The PDK used here is IHP SG13G2 with a modified .lib file: the timing, capacitance and power values were changed, while the .lef, .gds and wire RC files are unchanged. All results below are for the modified .lib, and differ from what the original PDK gives.

`config.mk`:
```
export PLATFORM = ihp-sg13g2
export DESIGN_NAME = bound_accumulator
export DESIGN_NICKNAME = d
export VERILOG_FILES = /design/src/rtl/bound_accumulator.sv
export SDC_FILE = /design/constraint.sdc
export NUM_CORES = 1
export LEC_CHECK = 0
export BUFFER_PORTS_ARGS = -buffer_cell sg13g2_buf_2
export CAP_MARGIN = 10
export CORE_AREA = 18 18 105 108
export DETAILED_ROUTE_END_ITERATION = 8
export DIE_AREA = 0 0 123 126
export LIB_FILES = /design/modified/sg13g2_stdcell_typ_1p20V_25C.lib
export PLACE_DENSITY = 0.6
export SYNTH_ARGS = -nofsm -noshare
export SYNTH_HDL_FRONTEND = slang
export SYNTH_SLANG_ARGS = --single-unit
```
`constraint.sdc`:
```
create_clock -name clk -period 5.6 [get_ports clk]
set_input_delay 0.28 -clock clk [delete_from_list [all_inputs] [get_ports clk]]
set_output_delay 0.28 -clock clk [all_outputs]
set_load 0.01 [all_outputs]
```
`src/rtl/bound_accumulator.sv`:
```
// Serial reduction of signed candidate bounds into the tightest [lower, upper] interval,
// with a feasibility flag and a valid/ready result handshake.
`timescale 1ns/1ps
module bound_accumulator #(
  parameter int WIDTH     = 8,
  parameter int MAX_TERMS = 16,
  localparam int CW       = $clog2(MAX_TERMS + 1)
) (
  input  logic                    clk,
  input  logic                    rst_n,
  input  logic                    start,
  input  logic                    in_valid,
  output logic                    in_ready,
  input  logic signed [WIDTH-1:0] in_bound,
  input  logic                    in_bound_activation,
  input  logic                    in_is_upper,
  input  logic                    in_last,
  output logic                    out_valid,
  input  logic                    out_ready,
  output logic signed [WIDTH-1:0] out_lower,
  output logic signed [WIDTH-1:0] out_upper,
  output logic                    out_lower_activation,
  output logic                    out_upper_activation,
  output logic                    out_feasible,
  output logic [CW-1:0]           out_count,
  output logic                    out_overflow
);

  typedef enum logic [1:0] {
    S_IDLE,
    S_ACCUM,
    S_DONE
  } state_e;

  localparam logic signed [WIDTH-1:0] MIN_VAL = {1'b1, {(WIDTH-1){1'b0}}};
  localparam logic signed [WIDTH-1:0] MAX_VAL = {1'b0, {(WIDTH-1){1'b1}}};
  localparam logic [CW-1:0]           MAX_CNT = CW'(MAX_TERMS);

  state_e                  state_q, state_d;
  logic signed [WIDTH-1:0] lower_q, lower_d;
  logic signed [WIDTH-1:0] upper_q, upper_d;
  logic                    lower_act_q, lower_act_d;
  logic                    upper_act_q, upper_act_d;
  logic [CW-1:0]           count_q, count_d;
  logic                    overflow_q, overflow_d;
  logic                    accept;

  assign accept = in_valid && (state_q == S_ACCUM);

  always_comb begin
    // NOTE: every next-state signal gets its hold value first so no path can infer a latch.
    state_d     = state_q;
    lower_d     = lower_q;
    upper_d     = upper_q;
    lower_act_d = lower_act_q;
    upper_act_d = upper_act_q;
    count_d     = count_q;
    overflow_d  = overflow_q;

    unique case (state_q)
      S_IDLE: begin
        if (start) begin
          state_d     = S_ACCUM;
          lower_d     = MIN_VAL;
          upper_d     = MAX_VAL;
          lower_act_d = 1'b0;
          upper_act_d = 1'b0;
          count_d     = '0;
          overflow_d  = 1'b0;
        end
      end

      S_ACCUM: begin
        if (accept) begin
          if (count_q == MAX_CNT) overflow_d = 1'b1;
          else                    count_d    = count_q + 1'b1;

          // The first active candidate of a side always replaces the sentinel; ties keep the stored value.
          if (in_bound_activation) begin
            if (in_is_upper) begin
              if (!upper_act_q || (in_bound < upper_q)) upper_d = in_bound;
              upper_act_d = 1'b1;
            end else begin
              if (!lower_act_q || (in_bound > lower_q)) lower_d = in_bound;
              lower_act_d = 1'b1;
            end
          end

          if (in_last) state_d = S_DONE;
        end
      end

      S_DONE: begin
        if (out_ready) state_d = S_IDLE;
      end

      default: state_d = S_IDLE;
    endcase
  end

  // NOTE: all state, including the result registers, is reset so a partial result can never leak out.
  always_ff @(posedge clk or negedge rst_n) begin
    if (!rst_n) begin
      state_q     <= S_IDLE;
      lower_q     <= MIN_VAL;
      upper_q     <= MAX_VAL;
      lower_act_q <= 1'b0;
      upper_act_q <= 1'b0;
      count_q     <= '0;
      overflow_q  <= 1'b0;
    end else begin
      // NOTE: non-blocking assignments keep every register sampling pre-edge values.
      state_q     <= state_d;
      lower_q     <= lower_d;
      upper_q     <= upper_d;
      lower_act_q <= lower_act_d;
      upper_act_q <= upper_act_d;
      count_q     <= count_d;
      overflow_q  <= overflow_d;
    end
  end

  assign in_ready             = (state_q == S_ACCUM);
  assign out_valid            = (state_q == S_DONE);
  assign out_lower            = lower_q;
  assign out_upper            = upper_q;
  assign out_lower_activation = lower_act_q;
  assign out_upper_activation = upper_act_q;
  assign out_count            = count_q;
  assign out_overflow         = overflow_q;
  assign out_feasible         = (lower_q <= upper_q);

endmodule

```
`ihp-sg13g2_excerpts/config.mk`:
```
# Excerpt of ihp-sg13g2/config.mk
# A value set with ?= is a default, which the design's own settings replace.
export DONT_USE_CELLS += \
sg13g2_lgcp_1 \
sg13g2_sighold \
sg13g2_slgcp_1 \
sg13g2_dfrbp_2
export MIN_ROUTING_LAYER    ?= Metal2
export MAX_ROUTING_LAYER    ?= Metal5
```
`ihp-sg13g2_excerpts/tech.lef`:
```
# Excerpt of ihp-sg13g2/lef/sg13g2_tech.lef
LAYER Metal1
  TYPE ROUTING ;
  DIRECTION HORIZONTAL ;
  PITCH 0.42 ;
  WIDTH 0.16 ;
END Metal1
LAYER Metal2
  TYPE ROUTING ;
  DIRECTION VERTICAL ;
  PITCH 0.48 ;
  WIDTH 0.20 ;
END Metal2
LAYER Metal3
  TYPE ROUTING ;
  DIRECTION HORIZONTAL ;
  PITCH 0.42 ;
  WIDTH 0.20 ;
END Metal3
LAYER Metal4
  TYPE ROUTING ;
  DIRECTION VERTICAL ;
  PITCH 0.48 ;
  WIDTH 0.20 ;
END Metal4
LAYER Metal5
  TYPE ROUTING ;
  DIRECTION HORIZONTAL ;
  PITCH 0.42 ;
  WIDTH 0.20 ;
END Metal5
# Excerpt of ihp-sg13g2/lef/sg13g2_stdcell.lef
SITE CoreSite
  CLASS CORE ;
  SIZE 0.48 BY 3.78 ;
END CoreSite
```
`ihp-sg13g2_excerpts/setRC.tcl`:
```
# Excerpt of ihp-sg13g2/setRC.tcl
# Resistance in kohm and capacitance in pF, per um of wire. Final timing uses extracted values instead.
set_layer_rc -layer Metal2 -resistance 2.53519E-03 -capacitance 1.69121E-04
set_layer_rc -layer Metal3 -resistance 1.54329E-03 -capacitance 1.82832E-04
set_layer_rc -layer Metal4 -resistance 6.31424E-04 -capacitance 1.66454E-04
set_layer_rc -layer Metal5 -resistance 6.84051E-04 -capacitance 8.57431E-05
set_wire_rc -signal -resistance 2.07259E-03 -capacitance 1.73072E-04
set_wire_rc -clock -resistance 2.48603E-03 -capacitance 1.44812E-04
```
`ihp-sg13g2_excerpts/modified/cells.lib`:
```
/* Modified .lib (not the original IHP SG13G2 values) */
/* Excerpt of the modified library that the flow read. It holds, for a selection of cell families,
   the type with the most instances after synthesis. It also covers part of the worst setup path
   after layout. Delay tables are given for some arcs of that path, cut to the rows and columns near
   its slews and loads. Where several tables fit an arc's edges, the slowest sets its delay; tables
   that set no delay on this path are left out. The other tables are samples, cut to their first
   index points. Everything else is left out. */
/* /design/modified/sg13g2_stdcell_typ_1p20V_25C.lib (modified) */
library (sg13g2_stdcell_typ_1p20V_25C) {
  delay_model : table_lookup;
  capacitive_load_unit (1,pf);
  leakage_power_unit : "1pW";
  time_unit : "1ns";
  voltage_unit : "1V";
  nom_voltage : 1.2;
  power_lut_template (POWER_7x7ds1) {
    variable_1 : input_transition_time;
    variable_2 : total_output_net_capacitance;
  }
  lu_table_template (TIMING_DELAY_7x7ds1) {
    variable_1 : input_net_transition;
    variable_2 : total_output_net_capacitance;
  }
  power_lut_template (passive_POWER_7x1ds1) {
    variable_1 : input_transition_time;
  }
  cell (sg13g2_a21oi_1) {
    area : 9.072;
    cell_leakage_power : 219.796;
    pin (Y) {
      direction : "output";
      function : "!((A1*A2)+B1)";
      internal_power () {
        related_pin : "B1";
        rise_power (POWER_7x7ds1) {
          index_1 ("0.0186, 0.0966, 0.174");
          index_2 ("0.001, 0.0234");
          values ( \
            "0.00119058, 0.00142813", \
            "0.00115902, 0.00129601", \
            "0.00124078, 0.00125537" \
          );
        }
      }
    }
    pin (A1) {
      direction : "input";
      capacitance : 0.0020796;
      rise_capacitance : 0.00206028;
      fall_capacitance : 0.00209892;
    }
    pin (A2) {
      direction : "input";
      capacitance : 0.00210415;
      rise_capacitance : 0.00213612;
      fall_capacitance : 0.00207218;
    }
    pin (B1) {
      direction : "input";
      capacitance : 0.00198602;
      rise_capacitance : 0.00203467;
      fall_capacitance : 0.00193738;
    }
  }
  cell (sg13g2_a221oi_1) {
    area : 14.5152;
    pin (Y) {
      direction : "output";
      function : "!((A1*A2)+(B1*B2)+C1)";
      timing () {
        related_pin : "C1";
        timing_sense : negative_unate;
        timing_type : combinational;
        when : "(!A1 * !A2 * B1 * !B2)";
        cell_rise (TIMING_DELAY_7x7ds1) {
          index_1 ("0.0186, 0.0966, 0.174");
          index_2 ("0.001, 0.0234, 0.039");
          values ( \
            "0.0955116, 0.357779, 0.536464", \
            "0.140096, 0.408483, 0.587949", \
            "0.171588, 0.458828, 0.638112" \
          );
        }
      }
    }
    pin (A1) {
      direction : "input";
      capacitance : 0.00204692;
      rise_capacitance : 0.00202946;
      fall_capacitance : 0.00206438;
    }
    pin (A2) {
      direction : "input";
      capacitance : 0.0020717;
      rise_capacitance : 0.00210502;
      fall_capacitance : 0.00203839;
    }
    pin (B1) {
      direction : "input";
      capacitance : 0.00201793;
      rise_capacitance : 0.00201218;
      fall_capacitance : 0.00202367;
    }
    pin (B2) {
      direction : "input";
      capacitance : 0.00208421;
      rise_capacitance : 0.00212882;
      fall_capacitance : 0.0020396;
    }
    pin (C1) {
      direction : "input";
      capacitance : 0.00197057;
      rise_capacitance : 0.00202403;
      fall_capacitance : 0.00191712;
    }
  }
  cell (sg13g2_and2_1) {
    area : 9.072;
    cell_leakage_power : 224.304;
    pin (X) {
      direction : "output";
      function : "(A*B)";
      timing () {
        related_pin : "A";
        timing_sense : positive_unate;
        timing_type : combinational;
        cell_rise (TIMING_DELAY_7x7ds1) {
          index_1 ("0.0186, 0.0966, 0.174");
          index_2 ("0.001, 0.0234, 0.039");
          values ( \
            "0.08022, 0.163449, 0.21633", \
            "0.11917, 0.203576, 0.256365", \
            "0.144729, 0.230136, 0.283198" \
          );
        }
      }
    }
    pin (A) {
      direction : "input";
      capacitance : 0.0020849;
      rise_capacitance : 0.00208638;
      fall_capacitance : 0.00208341;
    }
    pin (B) {
      direction : "input";
      capacitance : 0.00207962;
      rise_capacitance : 0.00212339;
      fall_capacitance : 0.00203585;
    }
  }
  cell (sg13g2_buf_1) {
    area : 7.2576;
    cell_leakage_power : 121.349;
    pin (X) {
      direction : "output";
      function : "A";
      timing () {
        related_pin : "A";
        timing_sense : positive_unate;
        timing_type : combinational;
        cell_rise (TIMING_DELAY_7x7ds1) {
          index_1 ("0.0186, 0.0966, 0.174");
          index_2 ("0.001, 0.0234, 0.039");
          values ( \
            "0.0675932, 0.156828, 0.216092", \
            "0.112845, 0.20295, 0.26231", \
            "0.141152, 0.232259, 0.291506" \
          );
        }
      }
    }
    pin (A) {
      direction : "input";
      capacitance : 0.00153911;
      rise_capacitance : 0.00155906;
      fall_capacitance : 0.00151915;
    }
  }
  cell (sg13g2_dfrbpq_1) {
    area : 48.9888;
    cell_leakage_power : 617.724;
    pin (Q) {
      direction : "output";
      function : "IQ";
      timing () {
        related_pin : "CLK";
        timing_sense : non_unate;
        timing_type : rising_edge;
        cell_fall (TIMING_DELAY_7x7ds1) {
          index_1 ("0.0186, 0.0966");
          index_2 ("0.001, 0.0234, 0.039");
          values ( \
            "0.236056, 0.319951, 0.372908", \
            "0.293598, 0.377685, 0.430853" \
          );
        }
      }
    }
    pin (CLK) {
      direction : "input";
      capacitance : 0.00235423;
      rise_capacitance : 0.00252395;
      fall_capacitance : 0.00215622;
      internal_power () {
        rise_power (passive_POWER_7x1ds1) {
          index_1 ("0.0186, 0.0966, 0.174");
          values ( \
            "0.00662808, 0.0063963, 0.00641214" \
          );
        }
      }
    }
    pin (D) {
      direction : "input";
      capacitance : 0.00120668;
      rise_capacitance : 0.0011981;
      fall_capacitance : 0.00121526;
    }
    pin (RESET_B) {
      direction : "input";
      capacitance : 0.00432366;
      rise_capacitance : 0.0043321;
      fall_capacitance : 0.00431662;
    }
    ff (IQ,IQN) {
      clear : "RESET_B'";
      clocked_on : "CLK";
      next_state : "D";
    }
  }
  cell (sg13g2_inv_1) {
    area : 5.4432;
    cell_leakage_power : 67.4134;
    pin (Y) {
      direction : "output";
      function : "!(A)";
    }
    pin (A) {
      direction : "input";
      capacitance : 0.0029248;
      rise_capacitance : 0.00297758;
      fall_capacitance : 0.00287202;
    }
  }
  cell (sg13g2_inv_8) {
    area : 18.144;
    pin (Y) {
      direction : "output";
      function : "!(A)";
      timing () {
        related_pin : "A";
        timing_sense : negative_unate;
        timing_type : combinational;
        cell_rise (TIMING_DELAY_7x7ds1) {
          index_1 ("0.0966, 0.174, 0.3294");
          index_2 ("0.001, 0.1872, 0.312");
          values ( \
            "0.0507838, 0.214655, 0.29106", \
            "0.0618596, 0.27152, 0.3568", \
            "0.0745785, 0.358975, 0.466448" \
          );
        }
      }
    }
    pin (A) {
      direction : "input";
      capacitance : 0.0228997;
      rise_capacitance : 0.0233091;
      fall_capacitance : 0.0224903;
    }
  }
  cell (sg13g2_mux2_1) {
    area : 18.144;
    cell_leakage_power : 364.582;
    pin (X) {
      direction : "output";
      function : "(!S*A0)+(S*A1)";
      timing () {
        related_pin : "S";
        timing_sense : negative_unate;
        timing_type : combinational;
        when : "(A0 * !A1)";
        cell_fall (TIMING_DELAY_7x7ds1) {
          index_1 ("0.3294, 0.6408");
          index_2 ("0.001, 0.0234, 0.039");
          values ( \
            "0.360289, 0.466518, 0.524958", \
            "0.432151, 0.538419, 0.597012" \
          );
        }
      }
    }
    pin (A0) {
      direction : "input";
      capacitance : 0.00219663;
      rise_capacitance : 0.00223018;
      fall_capacitance : 0.00216308;
    }
    pin (A1) {
      direction : "input";
      capacitance : 0.00227884;
      rise_capacitance : 0.00231225;
      fall_capacitance : 0.00224543;
    }
    pin (S) {
      direction : "input";
      capacitance : 0.00398974;
      rise_capacitance : 0.00402631;
      fall_capacitance : 0.00395318;
    }
  }
  cell (sg13g2_nand2b_1) {
    area : 9.072;
    cell_leakage_power : 205.789;
    pin (Y) {
      direction : "output";
      function : "!(!A_N*B)";
    }
    pin (A_N) {
      direction : "input";
      capacitance : 0.00186101;
      rise_capacitance : 0.00188584;
      fall_capacitance : 0.00183618;
    }
    pin (B) {
      direction : "input";
      capacitance : 0.00251106;
      rise_capacitance : 0.00260928;
      fall_capacitance : 0.00241284;
    }
  }
  cell (sg13g2_nand2b_2) {
    area : 14.5152;
    pin (Y) {
      direction : "output";
      function : "!(!A_N*B)";
      timing () {
        related_pin : "A_N";
        timing_sense : positive_unate;
        timing_type : combinational;
        cell_fall (TIMING_DELAY_7x7ds1) {
          index_1 ("0.0186, 0.0966, 0.174");
          index_2 ("0.001, 0.0468, 0.078, 0.1296");
          values ( \
            "0.0901086, 0.201409, 0.272822, 0.390484", \
            "0.130954, 0.242495, 0.314, 0.431809", \
            "0.158937, 0.271851, 0.343381, 0.461258" \
          );
        }
      }
    }
    pin (A_N) {
      direction : "input";
      capacitance : 0.00182573;
      rise_capacitance : 0.00185263;
      fall_capacitance : 0.00179884;
    }
    pin (B) {
      direction : "input";
      capacitance : 0.004661;
      rise_capacitance : 0.00473796;
      fall_capacitance : 0.00458404;
    }
  }
  cell (sg13g2_nor2_1) {
    area : 7.2576;
    cell_leakage_power : 129.361;
    pin (Y) {
      direction : "output";
      function : "!(A+B)";
      timing () {
        related_pin : "A";
        timing_sense : negative_unate;
        timing_type : combinational;
        cell_rise (TIMING_DELAY_7x7ds1) {
          index_1 ("0.0186, 0.0966");
          index_2 ("0.001, 0.0234, 0.039");
          values ( \
            "0.0616634, 0.254188, 0.386163", \
            "0.0964476, 0.299939, 0.432358" \
          );
        }
      }
    }
    pin (A) {
      direction : "input";
      capacitance : 0.00252376;
      rise_capacitance : 0.00250011;
      fall_capacitance : 0.00254742;
    }
    pin (B) {
      direction : "input";
      capacitance : 0.00242282;
      rise_capacitance : 0.002484;
      fall_capacitance : 0.00236163;
    }
  }
  cell (sg13g2_o21ai_1) {
    area : 9.072;
    cell_leakage_power : 140.57;
    pin (Y) {
      direction : "output";
      function : "!((A1+A2)*B1)";
      timing () {
        related_pin : "A1";
        timing_sense : negative_unate;
        timing_type : combinational;
        cell_rise (TIMING_DELAY_7x7ds1) {
          index_1 ("0.0966, 0.174, 0.3294");
          index_2 ("0.0234, 0.039, 0.0648");
          values ( \
            "0.460858, 0.65461, 0.973721", \
            "0.510777, 0.705238, 1.02473", \
            "0.602138, 0.804764, 1.12782" \
          );
        }
      }
      internal_power () {
        related_pin : "B1";
        rise_power (POWER_7x7ds1) {
          index_1 ("0.0186, 0.0966, 0.174");
          index_2 ("0.001, 0.0234, 0.039");
          values ( \
            "0.00148448, 0.00193465, 0.00192797", \
            "0.00135005, 0.00172776, 0.00176192", \
            "0.00148002, 0.00160096, 0.00172048" \
          );
        }
      }
    }
    pin (A1) {
      direction : "input";
      capacitance : 0.00266352;
      rise_capacitance : 0.0027367;
      fall_capacitance : 0.00259035;
    }
    pin (A2) {
      direction : "input";
      capacitance : 0.00263907;
      rise_capacitance : 0.00278676;
      fall_capacitance : 0.00249139;
    }
    pin (B1) {
      direction : "input";
      capacitance : 0.00253561;
      rise_capacitance : 0.0026067;
      fall_capacitance : 0.00246452;
    }
  }
  cell (sg13g2_or2_1) {
    area : 9.072;
    cell_leakage_power : 165.449;
    pin (X) {
      direction : "output";
      function : "(A+B)";
      timing () {
        related_pin : "A";
        timing_sense : positive_unate;
        timing_type : combinational;
        cell_rise (TIMING_DELAY_7x7ds1) {
          index_1 ("0.0186, 0.0966");
          index_2 ("0.001, 0.0234, 0.039");
          values ( \
            "0.0631307, 0.137022, 0.185667", \
            "0.104754, 0.179231, 0.227936" \
          );
        }
      }
    }
    pin (A) {
      direction : "input";
      capacitance : 0.0021725;
      rise_capacitance : 0.00216418;
      fall_capacitance : 0.00218081;
    }
    pin (B) {
      direction : "input";
      capacitance : 0.00202147;
      rise_capacitance : 0.00206708;
      fall_capacitance : 0.00197584;
    }
  }
  cell (sg13g2_xor2_1) {
    area : 14.5152;
    cell_leakage_power : 267.985;
    pin (X) {
      direction : "output";
      function : "(A^B)";
      timing () {
        related_pin : "A";
        timing_sense : non_unate;
        timing_type : combinational;
        cell_rise (TIMING_DELAY_7x7ds1) {
          index_1 ("0.0186, 0.0966");
          index_2 ("0.001, 0.0234");
          values ( \
            "0.060488, 0.196387", \
            "0.0899598, 0.23048" \
          );
        }
      }
    }
    pin (A) {
      direction : "input";
      capacitance : 0.00459622;
      rise_capacitance : 0.00465092;
      fall_capacitance : 0.0045415;
    }
    pin (B) {
      direction : "input";
      capacitance : 0.00410849;
      rise_capacitance : 0.00417342;
      fall_capacitance : 0.00404356;
    }
  }
}
```
# results with the modified .lib
* Use of the excerpt's cells after synthesis
** Cells by type
- o21ai_1 :: count 36, area 326.6 µm²
- dfrbpq_1 :: count 26, area 1273.7 µm²
- a21oi_1 :: count 21, area 190.5 µm²
- inv_1 :: count 21, area 114.3 µm²
- nor2_1 :: count 12, area 87.1 µm²
- nand2b_1 :: count 11, area 99.8 µm²
- buf_1 :: count 7, area 50.8 µm²
- a221oi_1 :: count 4, area 58.1 µm²
- and2_1 :: count 3, area 27.2 µm²
- or2_1 :: count 3, area 27.2 µm²
- inv_8 :: count 1, area 18.1 µm²
- mux2_1 :: count 1, area 18.1 µm²
- nand2b_2 :: count 1, area 14.5 µm²
- xor2_1 :: count 1, area 14.5 µm²
- other types (18) :: count 57, area 614.8 µm²
- all cells :: count 205, area 2935.4 µm²

* Cell delays on the worst setup path of the routed design
With extracted wires. A load is pins plus wire; the timer also models wire resistance, so a delay can differ from the table's value at that load.
** Start of the path
- Path kind :: register to register
- Launch clock arrival :: 0.2645 ns
** Arcs
- dfrbpq_1 :: timing arc CLK->Q, edges rise->fall, input wire delay 0.0000 ns, slew at the input 0.0666 ns, output load 0.0255 pF, arc delay 0.3623 ns
- nand2b_2 :: timing arc A_N->Y, edges fall->fall, input wire delay 0.0004 ns, slew at the input 0.1284 ns, output load 0.0515 pF, arc delay 0.2648 ns
- inv_8 :: timing arc A->Y, edges fall->rise, input wire delay 0.0008 ns, slew at the input 0.1864 ns, output load 0.0231 pF, arc delay 0.0885 ns
- nand2_2 :: timing arc B->Y, edges rise->fall, input wire delay 0.0001 ns, slew at the input 0.0745 ns, output load 0.0033 pF, arc delay 0.0601 ns
- a221oi_1 :: timing arc C1->Y, edges fall->rise, input wire delay 0.0000 ns, slew at the input 0.0439 ns, output load 0.0381 pF, arc delay 0.5425 ns
- inv_4 :: timing arc A->Y, edges rise->fall, input wire delay 0.0003 ns, slew at the input 0.8204 ns, output load 0.0068 pF, arc delay 0.1408 ns
- o21ai_1 :: timing arc A1->Y, edges fall->rise, input wire delay 0.0000 ns, slew at the input 0.1484 ns, output load 0.0303 pF, arc delay 0.5802 ns
- mux2_1 :: timing arc S->X, edges rise->fall, input wire delay 0.0004 ns, slew at the input 0.5820 ns, output load 0.0018 pF, arc delay 0.4223 ns
** End of the path
- Arrival time :: 2.7283 ns
- Required time :: 5.6809 ns
- Path slack :: 2.9527 ns

# results with the modified .lib
==> flow_summary.toml <==
[sta]
worst_pin_slew_ns = 0.820
skew_ns = 0.00772
period_minus_slack_ns = 2.65
setup_tns_ns = 0
setup_viol = 0
period_share_pct = 47.3
max_clock_freq_mhz = 378
finalHoldViolCount = 0
max_slew_margin_pct = 67.3
fin_ws_ns = 2.95
rsz0062_at_grt = "no"
maxSlewViolCount = 0
drv_fanout = 0

[grt]
antenna_found_initial = 0
grtUsageTotal_pct = 5.98
overflow = 0
grt_max_degree = 9
grt_pass1_wl_um = 10400
grt_pass1_vias = 1603

[route]
vias = 1563
viasPerCell = 6.25
drt-metal2-wl_um = 3540
wl_metal3_um = 3020
dr.pass1.iters = 4
drc_errors = 0
routedWlPerCell_um = 26.6
drtIter0Drc = 65
ant_nets = 0
route.metal4.wl_um = 77
wl_um = 6650

[cells_and_area]
fin_nets = 266
fillers = 497
finalNonFillerCells = 250
drive_gt1_share_pct = 22.4
syn2layout_area_growth_pct = 14.3
diodes = 0
final_util_pct = 44.7

[placement]
dp_hpwl_um = 5200
gp_congestion = 0.492
pre_cts_ws_ns = 2.99
place_inst = 243
portBuffers = 42

[synthesis]
synthesis.instances = 205
seq_area_frac_synth_pct = 43.4
yosys_warnings = 1
post-synth-top-count-cell = "o21ai_1"
synth_ff_type = "dfrbpq_1"
yosysTopAreaCell = "dfrbpq_1"
synth_common_cells = "36 x o21ai_1, 26 x dfrbpq_1, 21 x a21oi_1, 21 x inv_1, 12 x nor2_1"
synth-seq-cells = 26
synth_area_per_cell_um2 = 14.3
ys_types = 32
syn_area_um2 = 2940
ys_top_cells_by_area = "dfrbpq_1 43%, o21ai_1 11%, a21oi_1 6.5%, a21o_1 3.9%, inv_1 3.9%"
synth_top_area_share_pct = 43.4
syn_nets = 221

[clocking]
insertion_delay_ns = 0.26
cts_root_buffer = "buf_4"
cts.clk_slew.worst_paths_ns = 0.07
cts_resized = 0
clock-sinks = 26
cts_setup_buffers = 0
cts_buffers = 5
cts_tree = "built"
postCtsHoldBufs = 0
htree_levels = 2
cts_buffer_depth = 2

[die]
num_rows = 23
tap_cells = 0
core_um2 = 7510
die_y_um = 126
dieArea_um2 = 15500
io_pins = 43
fp.dieW_um = 123
start_util_pct = 39.1

[pwr]
p_leak_nw = 347
finalPower_mw = 0.511
irDropWorstVdd_mv = 1.67
powerDensity_nw_per_um2 = 152

[critical_path]
path_max_fanout = 8
cp-start-kind = "register"
endpoint_kind = "register"
crit_arrival_ns = 2.73
rr_worst_depth = 7
crit_required_ns = 5.68
critical_path_class = "reg -> reg"

[job]
cap_violations = 0

[min_path]
whs_path_depth = 3
hold_path_class = "in -> reg"

[outcome]
outcome = "finished, final reports clean"
## path summary, 6_finish.rpt
path	from	end	slack (ns)
worst max-delay path	state_q[1]	out_lower[0]	2.95
worst min-delay path	out_ready	state_q[1]	0.23
worst max register to register	state_q[1]	out_lower[0]	2.95
worst min register to register	out_count[0]	out_count[0]	0.52
max in group asynchronous	rst_n	out_lower[3]	4.53
min in group asynchronous	rst_n	out_lower[7]	0.32
## logic make-up (layout without fill, tap and decap cells)
logic type,Yosys count,count (layout),synth area share [%]
flip-flops,26,26,43.4
buffers and inverters,33,78,8.53
XOR/XNOR,1,1,0.494
AO/OA/AOI/OAI,79,79,27.1
multiplexers,1,1,0.618
AND/OR/NAND/NOR,65,65,19.9
## layout make-up
type                            count  area (um^2)  area share [%]
Inverter                           23          143            4.27
Multi-Input combinational cell    146         1410            42.1
Timing Repair Buffer               48          425            12.7
Sequential cell                    26         1270            38.0
Clock buffer                        7          102            3.03
## sequential cells by signal, summed over array words and instances (netlist names)
name                  count
out_upper                 8
out_lower                 8
out_lower_activation      1
state_q                   2
out_upper_activation      1
out_overflow              1
out_count                 5
## cell usage in the layout, fill, tap and decap left out, drive strengths merged
cell,instances
buf,55
o21ai,36
dfrbpq,26
inv,23
a21oi,23
nor2,12
nand2b,12
nand2,11
nand3,10
a21o,9
a22oi,7
a221oi,4
nand4,4
or2,4
nor2b,3
and2,3
nor3,1
or4,1
xor2,1
or3,1
mux2,1
nor4,1
and3,1
nand3b,1
## critical path, cell delays in order (launching register included)
cell      delay (ns)
dfrbpq_1        0.36
nand2b_2        0.26
inv_8           0.09
nand2_2         0.06
a221oi_1        0.54
inv_4           0.14
o21ai_1         0.58
mux2_1          0.42
## report_power, final
part | internal, mW | total, mW | switching, mW
Combinational | 0.0628 | 0.191 | 0.128
Clock | 0.0242 | 0.0599 | 0.0354
Sequential | 0.208 | 0.260 | 0.0519
## per-stage QoR
stage	instance area (um^2)	hold WS [ns]
floorplan	2940	0.405
global placement	3250	0.478
detailed placement	3250	0.488
CTS	3350	0.218
global route	3350	0.213
finish	3350	0.230
## metal layers
metal / track usage, % / part of all wire [%] / up-vias
Metal1: - / - / 826
Metal2: 15.2 / 53 / 717
Metal3: 9.49 / 45 / 20
Metal4: 0 / 1.2 / 0
Metal5: 0 / 0 / -
Power figures use the tool's default switching activity.
